### src/rtl/instruction_sequencer_pkg.sv
// Shared definitions for the instruction sequencer: instruction layout,
// opcode and register-select constants, and the sequencer state encoding.
package instruction_sequencer_pkg;

  localparam int unsigned INSTR_W = 13;

  localparam logic [1:0] OP_STORE = 2'b00;
  localparam logic [1:0] OP_LOAD  = 2'b01;
  localparam logic [1:0] OP_ADD   = 2'b10;
  localparam logic [1:0] OP_MUL   = 2'b11;

  localparam logic [1:0] REG_A1 = 2'b00;
  localparam logic [1:0] REG_A2 = 2'b01;
  localparam logic [1:0] REG_A3 = 2'b10;
  localparam logic [1:0] REG_A4 = 2'b11;

  typedef enum logic [1:0] {
    IDLE     = 2'd0,
    WAIT_MEM = 2'd1,
    WAIT_ALU = 2'd2
  } seq_state_t;

endpackage

### src/rtl/instruction_sequencer_fifo.sv
// Instruction buffer: power-of-two depth FIFO with full/empty flags and a
// combinational head output.
module instr_fifo #(
  parameter int unsigned WIDTH = 13,
  parameter int unsigned DEPTH = 4
) (
  input  logic             clk,
  input  logic             rst,
  input  logic             push,
  input  logic             pop,
  input  logic [WIDTH-1:0] wr_data,
  output logic [WIDTH-1:0] rd_data,
  output logic             full,
  output logic             empty
);

  localparam int unsigned AW = $clog2(DEPTH);

  logic [WIDTH-1:0] mem [DEPTH];
  logic [AW-1:0]    wr_ptr;
  logic [AW-1:0]    rd_ptr;
  logic [AW:0]      count;
  logic             do_push;
  logic             do_pop;

  assign do_push = push && !full;
  assign do_pop  = pop && !empty;
  assign full    = (count == (AW+1)'(DEPTH));
  assign empty   = (count == '0);
  assign rd_data = mem[rd_ptr];

  always_ff @(posedge clk) begin
    if (do_push) mem[wr_ptr] <= wr_data;
  end

  // Pointers wrap naturally because DEPTH is a power of two.
  always_ff @(posedge clk or negedge rst) begin
    if (!rst) begin
      wr_ptr <= '0;
      rd_ptr <= '0;
      count  <= '0;
    end else begin
      if (do_push) wr_ptr <= wr_ptr + 1'b1;
      if (do_pop)  rd_ptr <= rd_ptr + 1'b1;
      unique case ({do_push, do_pop})
        2'b10:   count <= count + 1'b1;
        2'b01:   count <= count - 1'b1;
        default: count <= count;
      endcase
    end
  end

endmodule

### src/rtl/instruction_sequencer.sv
// Buffers 13-bit instructions and issues them one at a time to the memory
// port (load/store) or the ALU (add/multiply), counting retirements.
module instruction_sequencer
  import instruction_sequencer_pkg::*;
#(
  parameter int unsigned FIFO_DEPTH = 4
) (
  input  logic               clk,
  input  logic               rst,
  input  logic               instr_valid,
  input  logic [INSTR_W-1:0] instr,
  output logic               instr_ready,
  output logic               mem_req,
  output logic               mem_we,
  output logic [8:0]         mem_addr,
  output logic [1:0]         mem_reg_sel,
  input  logic               mem_ack,
  output logic               alu_start,
  output logic               alu_op,
  input  logic               alu_done,
  output logic               busy,
  output logic [15:0]        retired_count
);

  seq_state_t         state;
  logic [INSTR_W-1:0] head;
  logic [1:0]         head_op;
  logic               fifo_full;
  logic               fifo_empty;
  logic               push;
  logic               pop;

  // Gating with rst keeps the producer off while the buffer is held in reset.
  assign instr_ready = rst && !fifo_full;
  assign push        = instr_valid && instr_ready;
  assign pop         = (state == IDLE) && !fifo_empty;
  assign busy        = !fifo_empty || (state != IDLE);
  assign head_op     = head[12:11];

  instr_fifo #(
    .WIDTH(INSTR_W),
    .DEPTH(FIFO_DEPTH)
  ) u_fifo (
    .clk     (clk),
    .rst     (rst),
    .push    (push),
    .pop     (pop),
    .wr_data (instr),
    .rd_data (head),
    .full    (fifo_full),
    .empty   (fifo_empty)
  );

  always_ff @(posedge clk or negedge rst) begin
    if (!rst) begin
      state         <= IDLE;
      mem_req       <= 1'b0;
      mem_we        <= 1'b0;
      mem_addr      <= '0;
      mem_reg_sel   <= '0;
      alu_start     <= 1'b0;
      alu_op        <= 1'b0;
      retired_count <= '0;
    end else begin
      unique case (state)
        IDLE: begin
          if (pop) begin
            if (!head_op[1]) begin
              state       <= WAIT_MEM;
              mem_req     <= 1'b1;
              mem_we      <= (head_op == OP_STORE);
              mem_addr    <= head[8:0];
              mem_reg_sel <= head[10:9];
            end else begin
              state     <= WAIT_ALU;
              alu_start <= 1'b1;
              alu_op    <= head[11];
            end
          end
        end
        WAIT_MEM: begin
          if (mem_ack) begin
            state         <= IDLE;
            mem_req       <= 1'b0;
            retired_count <= retired_count + 1'b1;
          end
        end
        WAIT_ALU: begin
          alu_start <= 1'b0;
          // alu_done coinciding with the start pulse belongs to nothing we issued.
          if (alu_done && !alu_start) begin
            state         <= IDLE;
            retired_count <= retired_count + 1'b1;
          end
        end
        default: state <= IDLE;
      endcase
    end
  end

endmodule

### config.mk
export PLATFORM = asap7
export DESIGN_NAME = instruction_sequencer
export DESIGN_NICKNAME = d
export VERILOG_FILES = /design/src/rtl/instruction_sequencer_pkg.sv /design/src/rtl/instruction_sequencer_fifo.sv /design/src/rtl/instruction_sequencer.sv
export SDC_FILE = /design/constraint.sdc
export NUM_CORES = 1
export LEC_CHECK = 0
export BUFFER_PORTS_ARGS = -buffer_cell BUFx4_ASAP7_75t_R
export CAP_MARGIN = 20
export CORE_MARGIN = 2
export CORE_UTILIZATION = 55
export CORNER = TC
export CTS_CLUSTER_DIAMETER = 25
export DETAILED_ROUTE_END_ITERATION = 16
export PLACE_DENSITY = 0.77
export SETUP_SLACK_MARGIN = 30.0
export SKIP_LAST_GASP = 1
export SYNTH_ARGS = -nofsm -noshare
export SYNTH_HDL_FRONTEND = slang
export SYNTH_SLANG_ARGS = --single-unit
export TNS_END_PERCENT = 30
### constraint.sdc
# times in ps, capacitances in fF
create_clock -name clk -period 320 [get_ports clk]
set_clock_uncertainty 10 [all_clocks]
set_input_delay 32 -clock clk [delete_from_list [all_inputs] [get_ports clk]]
set_output_delay 32 -clock clk [all_outputs]
set_load 0.5 [all_outputs]
### asap7_excerpts/config.mk
# From asap7/config.mk (excerpt)
# A value set with ?= is a default, which the design's own settings replace.
export DONT_USE_CELLS          = *x1p*_ASAP7* *xp*_ASAP7*
export DONT_USE_CELLS          += SDF* ICG*
export MIN_ROUTING_LAYER       ?= M2
export MIN_CLK_ROUTING_LAYER   ?= M4
export MAX_ROUTING_LAYER       ?= M7
### asap7_excerpts/tech.lef
# From asap7/lef/asap7_tech_1x_201209.lef (excerpt)
LAYER M1
  TYPE ROUTING ;
  DIRECTION VERTICAL ;
  PITCH 0.036 ;
  WIDTH 0.018 ;
END M1
LAYER M2
  TYPE ROUTING ;
  DIRECTION HORIZONTAL ;
  WIDTH 0.018 ;
  PITCH 0.045 0.036 ;
END M2
LAYER M3
  TYPE ROUTING ;
  DIRECTION VERTICAL ;
  PITCH 0.036 ;
  WIDTH 0.018 ;
END M3
LAYER M4
  TYPE ROUTING ;
  DIRECTION HORIZONTAL ;
  PITCH 0.048 ;
  WIDTH 0.024 ;
END M4
LAYER M5
  TYPE ROUTING ;
  DIRECTION VERTICAL ;
  PITCH 0.048 ;
  WIDTH 0.024 ;
END M5
LAYER M6
  TYPE ROUTING ;
  DIRECTION HORIZONTAL ;
  PITCH 0.064 ;
  WIDTH 0.032 ;
END M6
LAYER M7
  TYPE ROUTING ;
  DIRECTION VERTICAL ;
  PITCH 0.064 ;
  WIDTH 0.032 ;
  TYPE ROUTING ;
  DIRECTION VERTICAL ;
END M7
# From asap7/lef/asap7sc7p5t_28_R_1x_220121a.lef (excerpt)
SITE asap7sc7p5t
  CLASS CORE ;
  SIZE 0.054 BY 0.270 ;
END asap7sc7p5t
### asap7_excerpts/setRC.tcl
# From asap7/setRC.tcl (excerpt)
# kohm/um and fF/um, for estimates until the routed wires are extracted.
set_layer_rc -layer M2 -resistance 4.62311E-02 -capacitance 1.84542E-01
set_layer_rc -layer M3 -resistance 3.63251E-02 -capacitance 1.53955E-01
set_layer_rc -layer M4 -resistance 2.03083E-02 -capacitance 1.89434E-01
set_layer_rc -layer M5 -resistance 1.93005E-02 -capacitance 1.71593E-01
set_layer_rc -layer M6 -resistance 1.18619E-02 -capacitance 1.76146E-01
set_layer_rc -layer M7 -resistance 1.25311E-02 -capacitance 1.47030E-01
set_wire_rc -signal -resistance 3.23151E-02 -capacitance 1.73323E-01
set_wire_rc -clock -resistance 5.13971E-02 -capacitance 1.44549E-01
### asap7_excerpts/cells.lib
/* An excerpt, not the whole library; the values are those that the flow read. Cells: for some kinds
   of gate, the type with the most instances after synthesis of run 1. Some cells of the worst setup
   path after synthesis of run 1 are included. Some of that path's arcs have their delay table, with
   only the index points near the path's slews and loads. Where several tables fit an arc's edges,
   the slowest sets its delay; tables that set no delay on this path are left out. Units and nominal
   conditions, the same in each file, are given once. Everything else is left out. */
/* asap7/lib/NLDM/asap7sc7p5t_AO_RVT_TT_nldm_211120.lib.gz */
library (asap7sc7p5t_AO_RVT_TT_nldm_211120) {
  delay_model : table_lookup;
  capacitive_load_unit (1,ff);
  leakage_power_unit : "1pW";
  time_unit : "1ps";
  voltage_unit : "1V";
  nom_temperature : 25;
  nom_voltage : 0.7;
  operating_conditions (PVT_0P7V_25C) {
    process : 1;
    temperature : 25;
    voltage : 0.7;
  }
  cell (AO21x1_ASAP7_75t_R) {
    area : 0.08748;
    leakage_power () {
      value : 121.333;
    }
    pin (Y) {
      direction : output;
      function : "(A1 * A2) + (B)";
    }
    pin (A1) {
      direction : input;
      capacitance : 0.556025;
    }
    pin (A2) {
      direction : input;
      capacitance : 0.57002;
    }
    pin (B) {
      direction : input;
      capacitance : 0.570737;
    }
  }
}
/* asap7/lib/NLDM/asap7sc7p5t_INVBUF_RVT_TT_nldm_220122.lib.gz */
library (asap7sc7p5t_INVBUF_RVT_TT_nldm_211120) {
  lu_table_template (delay_template_7x7_x1) {
    variable_1 : input_net_transition;
    variable_2 : total_output_net_capacitance;
  }
  cell (BUFx3_ASAP7_75t_R) {
    area : 0.08748;
    pin (Y) {
      direction : output;
      function : "A";
      timing () {
        related_pin : "A";
        timing_sense : positive_unate;
        timing_type : combinational;
        cell_fall (delay_template_7x7_x1) {
          index_1 ("5, 10, 20");
          index_2 ("5.76, 11.52");
          values ( \
            "22.6254, 29.2754", \
            "24.3236, 30.9962", \
            "27.9728, 34.4761" \
          );
        }
      }
    }
    pin (A) {
      direction : input;
      capacitance : 0.62959;
    }
  }
  cell (INVx1_ASAP7_75t_R) {
    area : 0.04374;
    leakage_power () {
      value : 51.1588;
    }
    pin (Y) {
      direction : output;
      function : "!A";
      timing () {
        related_pin : "A";
        timing_sense : negative_unate;
        timing_type : combinational;
        cell_fall (delay_template_7x7_x1) {
          index_1 ("40, 80");
          index_2 ("1.44, 2.88");
          values ( \
            "17.8226, 24.5832", \
            "23.7179, 33.1966" \
          );
        }
      }
    }
    pin (A) {
      direction : input;
      capacitance : 0.619928;
    }
  }
}
/* asap7/lib/NLDM/asap7sc7p5t_SEQ_RVT_TT_nldm_220123.lib */
library (asap7sc7p5t_SEQ_RVT_TT_nldm_220123) {
  lu_table_template (delay_template_7x7) {
    variable_1 : input_net_transition;
    variable_2 : total_output_net_capacitance;
  }
  cell (DFFASRHQNx1_ASAP7_75t_R) {
    area : 0.37908;
    pin (QN) {
      direction : output;
      function : "IQN";
      timing () {
        related_pin : "CLK";
        timing_sense : non_unate;
        timing_type : rising_edge;
        cell_rise (delay_template_7x7) {
          index_1 ("5, 10");
          index_2 ("2.88, 5.76");
          values ( \
            "65.0016, 79.1087", \
            "66.7304, 80.8384" \
          );
        }
      }
    }
    pin (CLK) {
      direction : input;
      capacitance : 0.462899;
    }
    pin (D) {
      direction : input;
      capacitance : 0.561679;
    }
    pin (RESETN) {
      direction : input;
      capacitance : 0.73979;
    }
    pin (SETN) {
      direction : input;
      capacitance : 1.07945;
    }
    ff (IQN,IQNN) {
      clear : "!SETN";
      clocked_on : "CLK";
      next_state : "!D";
      preset : "!RESETN";
    }
  }
  cell (DFFHQNx1_ASAP7_75t_R) {
    area : 0.2916;
    leakage_power () {
      value : 229.737;
    }
    pin (QN) {
      direction : output;
      function : "IQN";
    }
    pin (CLK) {
      direction : input;
      capacitance : 0.474736;
    }
    pin (D) {
      direction : input;
      capacitance : 0.558822;
    }
    ff (IQN,IQNN) {
      clocked_on : "CLK";
      next_state : "!D";
    }
  }
}
/* asap7/lib/NLDM/asap7sc7p5t_SIMPLE_RVT_TT_nldm_211120.lib.gz */
library (asap7sc7p5t_SIMPLE_RVT_TT_nldm_211120) {
  lu_table_template (delay_template_7x7_x1) {
    variable_1 : input_net_transition;
    variable_2 : total_output_net_capacitance;
  }
  cell (NOR2x1_ASAP7_75t_R) {
    area : 0.08748;
    leakage_power () {
      value : 82.0628;
    }
    pin (Y) {
      direction : output;
      function : "(!A * !B)";
    }
    pin (A) {
      direction : input;
      capacitance : 1.00136;
    }
    pin (B) {
      direction : input;
      capacitance : 1.01718;
    }
  }
  cell (OR3x1_ASAP7_75t_R) {
    area : 0.08748;
    pin (Y) {
      direction : output;
      function : "(A) + (B) + (C)";
      timing () {
        related_pin : "A";
        timing_sense : positive_unate;
        timing_type : combinational;
        cell_fall (delay_template_7x7_x1) {
          index_1 ("20, 40");
          index_2 ("0.72, 1.44, 2.88");
          values ( \
            "29.6559, 33.2429, 39.1567", \
            "35.1281, 38.7962, 44.7739" \
          );
        }
      }
    }
    pin (A) {
      direction : input;
      capacitance : 0.591509;
    }
    pin (B) {
      direction : input;
      capacitance : 0.553062;
    }
    pin (C) {
      direction : input;
      capacitance : 0.553348;
    }
  }
  cell (XNOR2x1_ASAP7_75t_R) {
    area : 0.17496;
    pin (Y) {
      direction : output;
      function : "(A * B) + (!A * !B)";
      timing () {
        related_pin : "B";
        timing_sense : negative_unate;
        timing_type : combinational;
        when : "!A";
        cell_rise (delay_template_7x7_x1) {
          index_1 ("10, 20, 40, 80");
          index_2 ("0.72, 1.44");
          values ( \
            "11.5028, 14.4283", \
            "13.9732, 17.0987", \
            "17.5456, 21.2578", \
            "22.6463, 27.2954" \
          );
        }
      }
    }
    pin (A) {
      direction : input;
      capacitance : 1.51956;
    }
    pin (B) {
      direction : input;
      capacitance : 1.51635;
    }
  }
}
## Cells and area after synthesis of run 1, for the excerpt's cell types

Instances and area:

| cell | number | area of all instances (um^2) |
|---|---|---|
| INVx1 | 66 | 2.887 |
| DFFHQNx1 | 52 | 15.163 |
| AO21x1 | 46 | 4.024 |
| NOR2x1 | 45 | 3.937 |
| DFFASRHQNx1 | 40 | 15.163 |
| OR3x1 | 23 | 2.012 |
| BUFx3 | 7 | 0.612 |
| XNOR2x1 | 4 | 0.700 |
| types not in the excerpt (20) | 164 | 17.394 |
| total | 447 | 61.892 |

## Worst setup path after synthesis of run 1, arc by arc

No wires, ideal clock.

| start of the path | value |
|---|---|
| path type | reg2reg |
| clock arrival at the launching flip-flop | 0.0 ps |

Arcs:

| cell | arc | edges | input transition (ps) | load (fF) | cell delay (ps) |
|---|---|---|---|---|---|
| DFFASRHQNx1 | CLK -> QN | rise -> rise | 0.0 | 4.35 | 70.4 |
| INVx1 | A -> Y | rise -> fall | 51.5 | 2.18 | 23.4 |
| OR3x1 | A -> Y | fall -> fall | 26.2 | 1.67 | 35.9 |
| AO21x1 | A2 -> Y | fall -> fall | 18.9 | 1.10 | 24.6 |
| BUFx3 | A -> Y | fall -> fall | 12.4 | 6.72 | 26.3 |
| OR5x1 | B -> Y | fall -> fall | 19.6 | 1.52 | 48.3 |
| XNOR2x1 | B -> Y | fall -> rise | 22.2 | 0.56 | 13.7 |

| end of the path | value |
|---|---|
| arrival time | 242.6 ps |
| data required time | 286.0 ps |
| slack | 43.4 ps |

==> results of run 1 <==
## through the flow
step           total power [mW]  hold slack (ps)  setup WS, ps
6_report                   1.74             13.9          32.1
5_1_grt                    1.80             7.56          26.9
4_1_cts                    1.73             1.85          29.5
3_5_place_dp               1.55             55.7          26.2
3_3_place_gp               1.54             54.9          30.5
2_1_floorplan              1.41            0.837          43.4
## cell type report
cell class	instances	share of cell area (%)
clock inverter	2	0.197
multi-input combinational	264	35.5
tap	76	3.00
clock buffer	14	1.91
tie	40	2.36
inverter	66	3.90
timing repair buffer	98	12.2
sequential	92	41.0
## path summary, 6_finish.rpt
check | from | to | slack (ps) | cells after the start
min | instr[8] | u_fifo.mem[1][8] | 14 | 4
max reg2reg | u_fifo.count[1] | u_fifo.mem[2][1] | 32 | 6
max | u_fifo.count[1] | u_fifo.mem[2][1] | 32 | 6
min reg2reg | u_fifo.mem[3][5] | u_fifo.mem[3][5] | 54 | 2
min in group asynchronous | rst | u_fifo.count[2] | 17 | 4
max in group asynchronous | rst | retired_count[11] | 241 | 4
## worst register-to-register path: stages, from the launching register on
cell,delay [ps]
DFFASRHQNx1,87
AND2x4,31
AOI21x1,27
AND3x1,31
BUFx3,43
NOR2x1,33
AO21x1,25
## sequential cells by signal, summed over array words and instances (netlist names), 2 cells and up
register and count:
u_fifo.mem 52, state 2, u_fifo.count 3, retired_count 16, u_fifo.wr_ptr 2, u_fifo.rd_ptr 2, mem_addr 9, mem_reg_sel 2
## placed cells by master (no fill, tap or decap), types with 3 or more instances in the layout
cell and instances:
INVx1 66, DFFHQNx1 52, BUFx4 50, AO21x1 46, NOR2x1 45, NAND2x1 43
BUFx2 41, DFFASRHQNx1 40, TIEHIx1 40, OA21x2 28, OA211x2 25, OR3x1 22
XNOR2x2 16, BUFx3 13, OR4x1 7, AND2x2 6, AND3x1 5, OR2x2 4
XNOR2x1 4, OR5x1 3, BUFx4f 3, BUFx6f 3
## timing repair
item                                   CTS  global route
hold buffers                            30             2
endpoints found under the hold margin   94             2
setup buffers                            2             3
setup endpoints to repair               16            11
resized for setup                        1             0
## power by group
| group | internal, mW | switching [mW] | leakage [nW] | total (mW) |
|---|---|---|---|---|
| combinational | 0.477 | 0.344 | 32.9 | 0.821 |
| clock | 0.0738 | 0.110 | 1.79 | 0.183 |
| sequential | 0.611 | 0.120 | 19.2 | 0.731 |
## metal layers
metal / vias to the layer above / share of wire (%) / track usage [%]
M7: - / 0 / 0
M6: 0 / 0 / 0
M5: 0 / 2.7 / 1.82
M4: 33 / 8.6 / 1.74
M3: 200 / 45 / 11.6
M2: 2151 / 44 / 15.0
M1: 1642 / - / -
## cell families after synthesis
kind of cell / after synthesis / synth area share [%]
AO/OA/AOI/OAI: 106 / 17.2
XOR/XNOR: 20 / 5.28
buffers and inverters: 90 / 8.55
flip-flops: 92 / 49.0
other: 1 / 0.0707
AND/OR/NAND/NOR: 138 / 19.9
==> impl_metrics.py, run 1 <==
metrics = {
    "critical_path": {
        "path_cells": "AND2x4, AOI21x1, AND3x1, BUFx3, NOR2x1, AO21x1",
        "crit_required_ps": 375,
        "cp_max_fo": 25,
        "max_stage_delay_ps": 87,
        "cp.arrival_ps": 343,
        "end_kind": "flop",
        "cpLargestDelayFamily": "flip-flops",
        "slowest_stage": "DFFASRHQNx1",
        "crit_type": "flop to flop",
        "cp.buffers_inverters": 1,
        "setup.worst_path.start_class": "flop",
    },
    "layout": {
        "regArea_sq_um": 30.3,
        "diodes": 0,
        "multi_input_area_sq_um": 26.2,
        "area_growth_pct": 19.6,
        "num-nets-final": 589,
        "fillCellCount": 569,
        "drive_gt1_share_pct": 34.2,
        "final_area_sq_um": 74.0,
        "fin_cells": 652,
        "final_util_pct": 68.5,
    },
    "clocking": {
        "insertion_delay_ps": 67,
        "cts.sink_count": 92,
        "cts_tree": "done",
        "cts_made_buffers": 9,
        "clk_pin_slew_worst_paths_ps": 43,
        "clk_path_buf_depth": 2,
        "cts_root_buffer": "BUFx2",
        "htreeDepth": 3,
    },
    "sta": {
        "maxSlewViolCount": 0,
        "hold_viol": 0,
        "fmax_mhz": 3470,
        "rsz0062_at_grt": "yes",
        "setup_viol": 0,
        "slew_headroom_pct": 60.7,
        "period_share_pct": 90.0,
        "tns_ps": 0,
        "layout_min_cycle_time_ps": 288,
        "tightest_slew_ps": 126,
    },
    "routing": {
        "drt_iter0_markers": 65,
        "drt-total-wl_um": 1060,
        "via_per_inst": 6.17,
        "wl_m3_um": 476,
        "drtPass1Iterations": 3,
        "wl_m2_um": 459,
        "dr_wl_m4_um": 91,
        "postRouteAntennaNets": 0,
        "wire_per_inst_um": 1.62,
        "drc_errors": 0,
        "via_count": 4026,
    },
    "die": {
        "die_width_um": 14.6,
        "design.die.area_sq_um": 213,
        "die_y_um": 14.6,
        "coreArea_sq_um": 108,
        "row_count": 38,
        "start_util_pct": 57.3,
        "io_pins": 51,
    },
    "pwr": {
        "powerDensity_nw_per_um2": 23500,
        "vdd_drop_max_uv": 9960,
        "static-leakage-power_nw": 53.9,
    },
    "yosys": {
        "seq_area_frac_synth_pct": 49.0,
        "synth.avg_cell_area_sq_um": 0.138,
        "yosys.cell_count.top_type": "INVx1",
        "async_reset_ff_share_pct": 43.5,
        "synth_top_area_share_pct": 24.5,
        "synth_flop_cell": "DFFHQNx1",
        "syn-cell-area_sq_um": 61.9,
        "yosys_register_bits": 92,
        "synth_area_leaders": "DFFHQNx1 (24%), DFFASRHQNx1 (24%), AO21x1 (6.5%)",
        "synthTopCellsByCount": "INVx1 (66), DFFHQNx1 (52), AO21x1 (46)",
        "synth_cell_types": 28,
        "yosysWarnings": 1,
        "yosysTopAreaCell": "DFFHQNx1",
        "synthCells": 447,
    },
    "global_routing": {
        "first_global_vias": 3734,
        "grt_pass1_wl_um": 1770,
        "grt_max_degree": 42,
        "grt_use_total_pct": 6.15,
        "grt-ovfl-total": 0,
    },
    "outcome": {
        "status": "completed",
    },
    "place": {
        "placed_area_sq_um": 69.6,
        "io_buffers": 50,
        "dp.cells": 599,
        "dpl.hpwl_um": 764,
        "gp_congestion": 0.544,
    },
    "min_path": {
        "hold_path.class": "input pin to flop",
    },
    "flow_run": {
        "cap_viol_max_count": 0,
    },
}
No activity file was read; power rests on OpenSTA's default activity.
==> run 2: changes to the inputs <==
--- a/config.mk
+++ b/config.mk
@@ -7,7 +7,6 @@
 export LEC_CHECK = 0
 export BUFFER_PORTS_ARGS = -buffer_cell BUFx4_ASAP7_75t_R
 export CAP_MARGIN = 20
-export CORE_MARGIN = 2
 export CORE_UTILIZATION = 55
 export CORNER = TC
 export CTS_CLUSTER_DIAMETER = 25
==> run 2 against run 1 <==
Hold slack got worse by 10 ps. Die area decreased by 26%. Global-route usage increased by 1.7 points. Power increased by 1.2%. Maximum frequency increased by 0.90%. Cell count unchanged. Critical path depth decreased by 1. Cell area increased by 0.37%. Combinational power about the same. Setup slack improved by 2.6 ps.
==> impl_metrics.py, run 2 (synthesized netlist as in run 1, its figures left out) <==
metrics = {
    "die": {
        "io_pins": 51,
        "start_util_pct": 57.3,
        "die_width_um": 12.6,
        "die_y_um": 12.6,
        "coreArea_sq_um": 108,
        "design.die.area_sq_um": 159,
        "row_count": 38,
    },
    "sta": {
        "layout_min_cycle_time_ps": 285,
        "tightest_slew_ps": 125,
        "maxSlewViolCount": 0,
        "fmax_mhz": 3500,
        "slew_headroom_pct": 61.0,
        "setup_viol": 0,
        "tns_ps": 0,
        "rsz0062_at_grt": "yes",
        "hold_viol": 0,
        "period_share_pct": 89.2,
    },
    "place": {
        "dpl.hpwl_um": 701,
        "gp_congestion": 0.535,
        "io_buffers": 50,
        "placed_area_sq_um": 69.6,
    },
    "routing": {
        "wl_m2_um": 427,
        "via_count": 4030,
        "via_per_inst": 6.18,
        "wire_per_inst_um": 1.55,
        "dr_wl_m4_um": 90,
        "postRouteAntennaNets": 0,
        "wl_m3_um": 465,
        "drt_iter0_markers": 93,
        "drc_errors": 0,
        "drt-total-wl_um": 1010,
        "drtPass1Iterations": 4,
    },
    "pwr": {
        "switching_share_pct": 32.7,
        "p_int_mw": 1.18,
        "power_frac_clock_pct": 11.5,
        "combPwrFrac_pct": 46.7,
        "static-leakage-power_nw": 54.6,
        "seq_power_share_pct": 41.9,
        "switchingPower_mw": 0.574,
        "powerDensity_nw_per_um2": 23600,
        "vdd_drop_max_uv": 9600,
    },
    "layout": {
        "final_cell_mix": "INVx1 (67), DFFHQNx1 (52), BUFx4 (50)",
        "area_growth_pct": 20.0,
        "diodes": 0,
        "final_common_cell": "INVx1",
        "largest_reg_flops": 52,
        "reg.largest.list": "u_fifo.mem (52), retired_count (16), mem_addr (9)",
        "num-nets-final": 589,
        "final_area_sq_um": 74.3,
        "drive_gt1_share_pct": 34.2,
        "largest_register": "u_fifo.mem",
    },
    "critical_path": {
        "end_kind": "flop",
        "reg2reg_setup_slack_ps": 35,
        "crit_required_ps": 358,
        "cp_max_fo": 14,
        "setup.worst_path.start_class": "flop",
        "crit_type": "flop to flop",
        "cp.arrival_ps": 323,
    },
    "outcome": {
        "status": "completed",
    },
    "global_routing": {
        "m3_usage_pct": 14.6,
        "grt_util_m2_pct": 19.6,
        "grt_use_total_pct": 7.82,
        "m4_usage_pct": 2.00,
        "grt-ovfl-total": 0,
        "busiest_layer": "M2",
        "grt_max_degree": 42,
        "first_global_vias": 3698,
        "grt_pass1_wl_um": 1680,
    },
    "clocking": {
        "htreeDepth": 3,
        "clk_pin_slew_worst_paths_ps": 41,
        "insertion_delay_ps": 67,
        "cts_tree": "done",
        "cts_made_buffers": 9,
        "cts_root_buffer": "BUFx2",
        "clk_path_buf_depth": 2,
        "cts.sink_count": 92,
    },
    "flow_run": {
        "cap_viol_max_count": 0,
    },
    "min_path": {
        "hold_path.class": "input pin to asynchronous set/reset pin",
    },
}
[run 2: worst max-delay path, stage by stage, from the launching register on]
cell         delay, ps
DFFASRHQNx1         86
AND3x2              37
OR2x2               29
OR3x2               54
AO32x1              41
INVx1                9
[run 2: final timing paths]
kind,cells after the start,start,end
max in group asynchronous,3,rst,retired_count[15]
worst max-delay path,5,u_fifo.count[1],mem_req
min in group clk,4,mem_ack,state[0]
worst min-delay path,3,rst,u_fifo.wr_ptr[0]
worst min register to register,1,alu_start,alu_start
worst max register to register,5,u_fifo.count[1],mem_req
[run 2: final cells by class]
| class | count | area (sq um) |
|---|---|---|
| multi-input combinational | 264 | 26.3 |
| clock inverter | 3 | 0.190 |
| inverter | 66 | 2.89 |
| clock buffer | 13 | 1.57 |
| sequential | 92 | 30.3 |
| tie | 40 | 1.75 |
| fill | 569 | 33.8 |
| timing repair buffer | 98 | 9.07 |
| tap | 76 | 2.22 |
[run 2: power by group through the flow]
stage               sequential, mW  clock, mW  combinational [mW]
global placement             0.753          0               0.784
detailed placement           0.756          0               0.790
CTS                          0.740      0.204               0.800
finish                       0.735      0.201               0.820
global route                 0.747      0.213               0.863
floorplan                    0.736          0               0.673
[run 2: repair_timing]
action,4_1_cts,5_1_grt
setup buffers,0,8
hold buffers,30,0
endpoints found under the hold margin,94,0
endpoints found under the setup margin,20,14
pin swaps,0,2
resized for setup,2,3
[run 2: per-stage QoR]
step | hold WS, ps | cells | util (%) | worst slack, ps | power (mW)
floorplan | 0.837 | 486 | - | 43.4 | 1.41
global placement | 55.3 | 598 | 64.4 | 22.6 | 1.54
detailed placement | 55.2 | 598 | 64.4 | 17.6 | 1.55
CTS | 1.97 | 644 | 68.1 | 22.4 | 1.74
global route | 0.153 | 652 | 68.7 | 25.7 | 1.82
finish | 3.51 | 652 | 68.7 | 34.7 | 1.76
[run 2: metal layers]
| metal | part of all wire (%) | vias to the layer above |
|---|---|---|
| M7 | 0 | - |
| M1 | - | 1645 |
| M2 | 42 | 2145 |
| M6 | 0 | 0 |
| M3 | 46 | 209 |
| M4 | 8.9 | 31 |
| M5 | 2.5 | 0 |
==> run 3: changes to the inputs <==
==> constraint.sdc (replaced) <==
# times in ps, capacitances in fF
create_clock -name clk -period 360 [get_ports clk]
set_clock_uncertainty 10 [all_clocks]
set_input_delay 36 -clock clk [delete_from_list [all_inputs] [get_ports clk]]
set_output_delay 36 -clock clk [all_outputs]
set_load 0.5 [all_outputs]
==> run 3 against run 2 <==
Largest cell class unchanged. Cell count shrank 1.4%. Sequential power shrank 11%. Sequential share of layout area grew 0.72 points. Critical path type unchanged. Die area is the same. First-iteration DRC count grew 14%.
==> impl_metrics.py, run 3 (synthesized netlist as in run 1, its figures left out) <==
metrics = {
    "critical_path": {
        "max_stage_delay_ps": 86,
        "cp.arrival_ps": 357,
        "path_cells": "INVx1, OR3x1, AO21x1, OR5x1, XNOR2x2",
        "cp.buffers_inverters": 1,
        "setup.worst_path.start_class": "flop",
        "crit_type": "flop to flop",
        "cpLargestDelayFamily": "simple AND/OR/NAND/NOR gates",
        "crit_required_ps": 402,
        "reg2reg_setup_slack_ps": 45,
        "end_kind": "flop",
        "cp_max_fo": 11,
        "slowest_stage": "DFFASRHQNx1",
    },
    "clocking": {
        "cts.sink_count": 92,
        "insertion_delay_ps": 69,
        "postCtsSetupBuffers": 0,
        "cts_resized": 0,
        "clk_pin_slew_worst_paths_ps": 45,
        "htreeDepth": 3,
        "clk_path_buf_depth": 2,
        "cts_hold_buf": 29,
        "cts_made_buffers": 9,
        "cts_tree": "done",
        "cts_root_buffer": "BUFx2",
    },
    "sta": {
        "fmax_mhz": 3180,
        "tns_ps": 0,
        "rsz0062_at_grt": "no",
        "setup_viol": 0,
        "layout_min_cycle_time_ps": 315,
        "slew_headroom_pct": 60.7,
        "hold_viol": 0,
        "period_share_pct": 87.5,
        "maxSlewViolCount": 0,
        "holdWs_ps": 1.90,
        "tightest_slew_ps": 126,
    },
    "pwr": {
        "powerDensity_nw_per_um2": 20800,
        "combPwrFrac_pct": 46.3,
        "power_frac_clock_pct": 10.5,
        "switchingPower_mw": 0.509,
        "static-leakage-power_nw": 52.2,
        "vdd_drop_max_uv": 9860,
        "seq_power_share_pct": 43.2,
        "p_int_mw": 1.01,
        "switching_share_pct": 33.5,
        "power.total_mw": 1.52,
    },
    "global_routing": {
        "m4_usage_pct": 1.90,
        "busiest_layer": "M2",
        "grt_util_m2_pct": 18.5,
        "grt_use_total_pct": 7.71,
        "grt_pass1_wl_um": 1650,
        "m3_usage_pct": 14.9,
        "first_global_vias": 3666,
        "grt-ovfl-total": 0,
        "grt_max_degree": 42,
    },
    "die": {
        "row_count": 38,
        "die_y_um": 12.6,
        "die_width_um": 12.6,
        "design.die.area_sq_um": 159,
        "coreArea_sq_um": 108,
        "start_util_pct": 57.3,
        "io_pins": 51,
    },
    "flow_run": {
        "cap_viol_max_count": 0,
    },
    "routing": {
        "drc_errors": 0,
        "via_per_inst": 6.33,
        "drt_iter0_markers": 106,
        "via_count": 4067,
        "wire_per_inst_um": 1.53,
        "postRouteAntennaNets": 0,
        "drt-total-wl_um": 981,
        "drtPass1Iterations": 3,
    },
    "place": {
        "gp_congestion": 0.526,
        "dpl.hpwl_um": 692,
        "io_buffers": 50,
    },
    "layout": {
        "reg.largest.list": "u_fifo.mem (52), retired_count (16), mem_addr (9)",
        "drive_gt1_share_pct": 33.0,
        "final_common_cell": "INVx1",
        "largest_reg_flops": 52,
        "fillCellCount": 553,
        "largest_register": "u_fifo.mem",
        "multi_input_area_sq_um": 26.2,
        "num-nets-final": 580,
        "final_cell_mix": "INVx1 (66), DFFHQNx1 (52), BUFx4 (50)",
        "diodes": 0,
        "regArea_sq_um": 30.3,
        "area_growth_pct": 17.9,
    },
    "outcome": {
        "status": "completed",
    },
    "min_path": {
        "hold_path.class": "input pin to asynchronous set/reset pin",
    },
}
## run 3: power by group through the flow
stage	clock [mW]	combinational, mW	sequential, mW
2_1_floorplan	0	0.598	0.655
3_3_place_gp	0	0.690	0.669
3_5_place_dp	0	0.698	0.671
4_1_cts	0.163	0.705	0.656
5_1_grt	0.171	0.741	0.666
6_report	0.160	0.703	0.656
## run 3: worst reg2reg max path: cells and delay by family (launching register included)
| family | cells | stage delay (ps) |
|---|---|---|
| AO/OA/AOI/OAI | 1 | 50 |
| AND/OR/NAND/NOR | 2 | 95 |
| buffers and inverters | 1 | 27 |
| XOR/XNOR | 1 | 31 |
| flip-flops | 1 | 86 |
## run 3: layout make-up
type,instances,share of cell area [%]
Clock buffer,12,1.56
Clock inverter,4,0.499
Inverter,66,3.96
Multi-Input combinational cell,264,35.9
Sequential cell,92,41.6
Tap cell,76,3.04
Tie cell,40,2.40
Timing Repair Buffer,89,11.1
## run 3: path summary, 6_finish.rpt
check | start | endpoint | depth (start not counted)
worst max-delay path | state[0] | retired_count[14] | 5
worst min-delay path | rst | u_fifo.count[1] | 3
worst max register to register | state[0] | retired_count[14] | 5
worst min register to register | alu_start | alu_start | 1
max in group asynchronous | rst | mem_addr[2] | 3
min in group clk | mem_ack | state[0] | 4
## run 3: layer usage
| metal | up-vias | wire length [um] |
|---|---|---|
| M7 | - | 0 |
| M6 | 0 | 0 |
| M5 | 0 | 28 |
| M4 | 33 | 75 |
| M3 | 201 | 463 |
| M2 | 2209 | 414 |
| M1 | 1624 | - |
## run 3: through the flow
stage / utilization, % / instances / area, sq um / setup WS (ps)
after CTS: 67.5 / 642 / 72.9 / 45.2
final: 67.6 / 643 / 73.0 / 45.1
after global placement: 64.1 / 597 / 69.3 / 55.7
after global routing: 67.6 / 643 / 73.0 / 38.1
after floorplan: - / 486 / 63.6 / 83.4
after detailed placement: 64.1 / 597 / 69.3 / 55.6
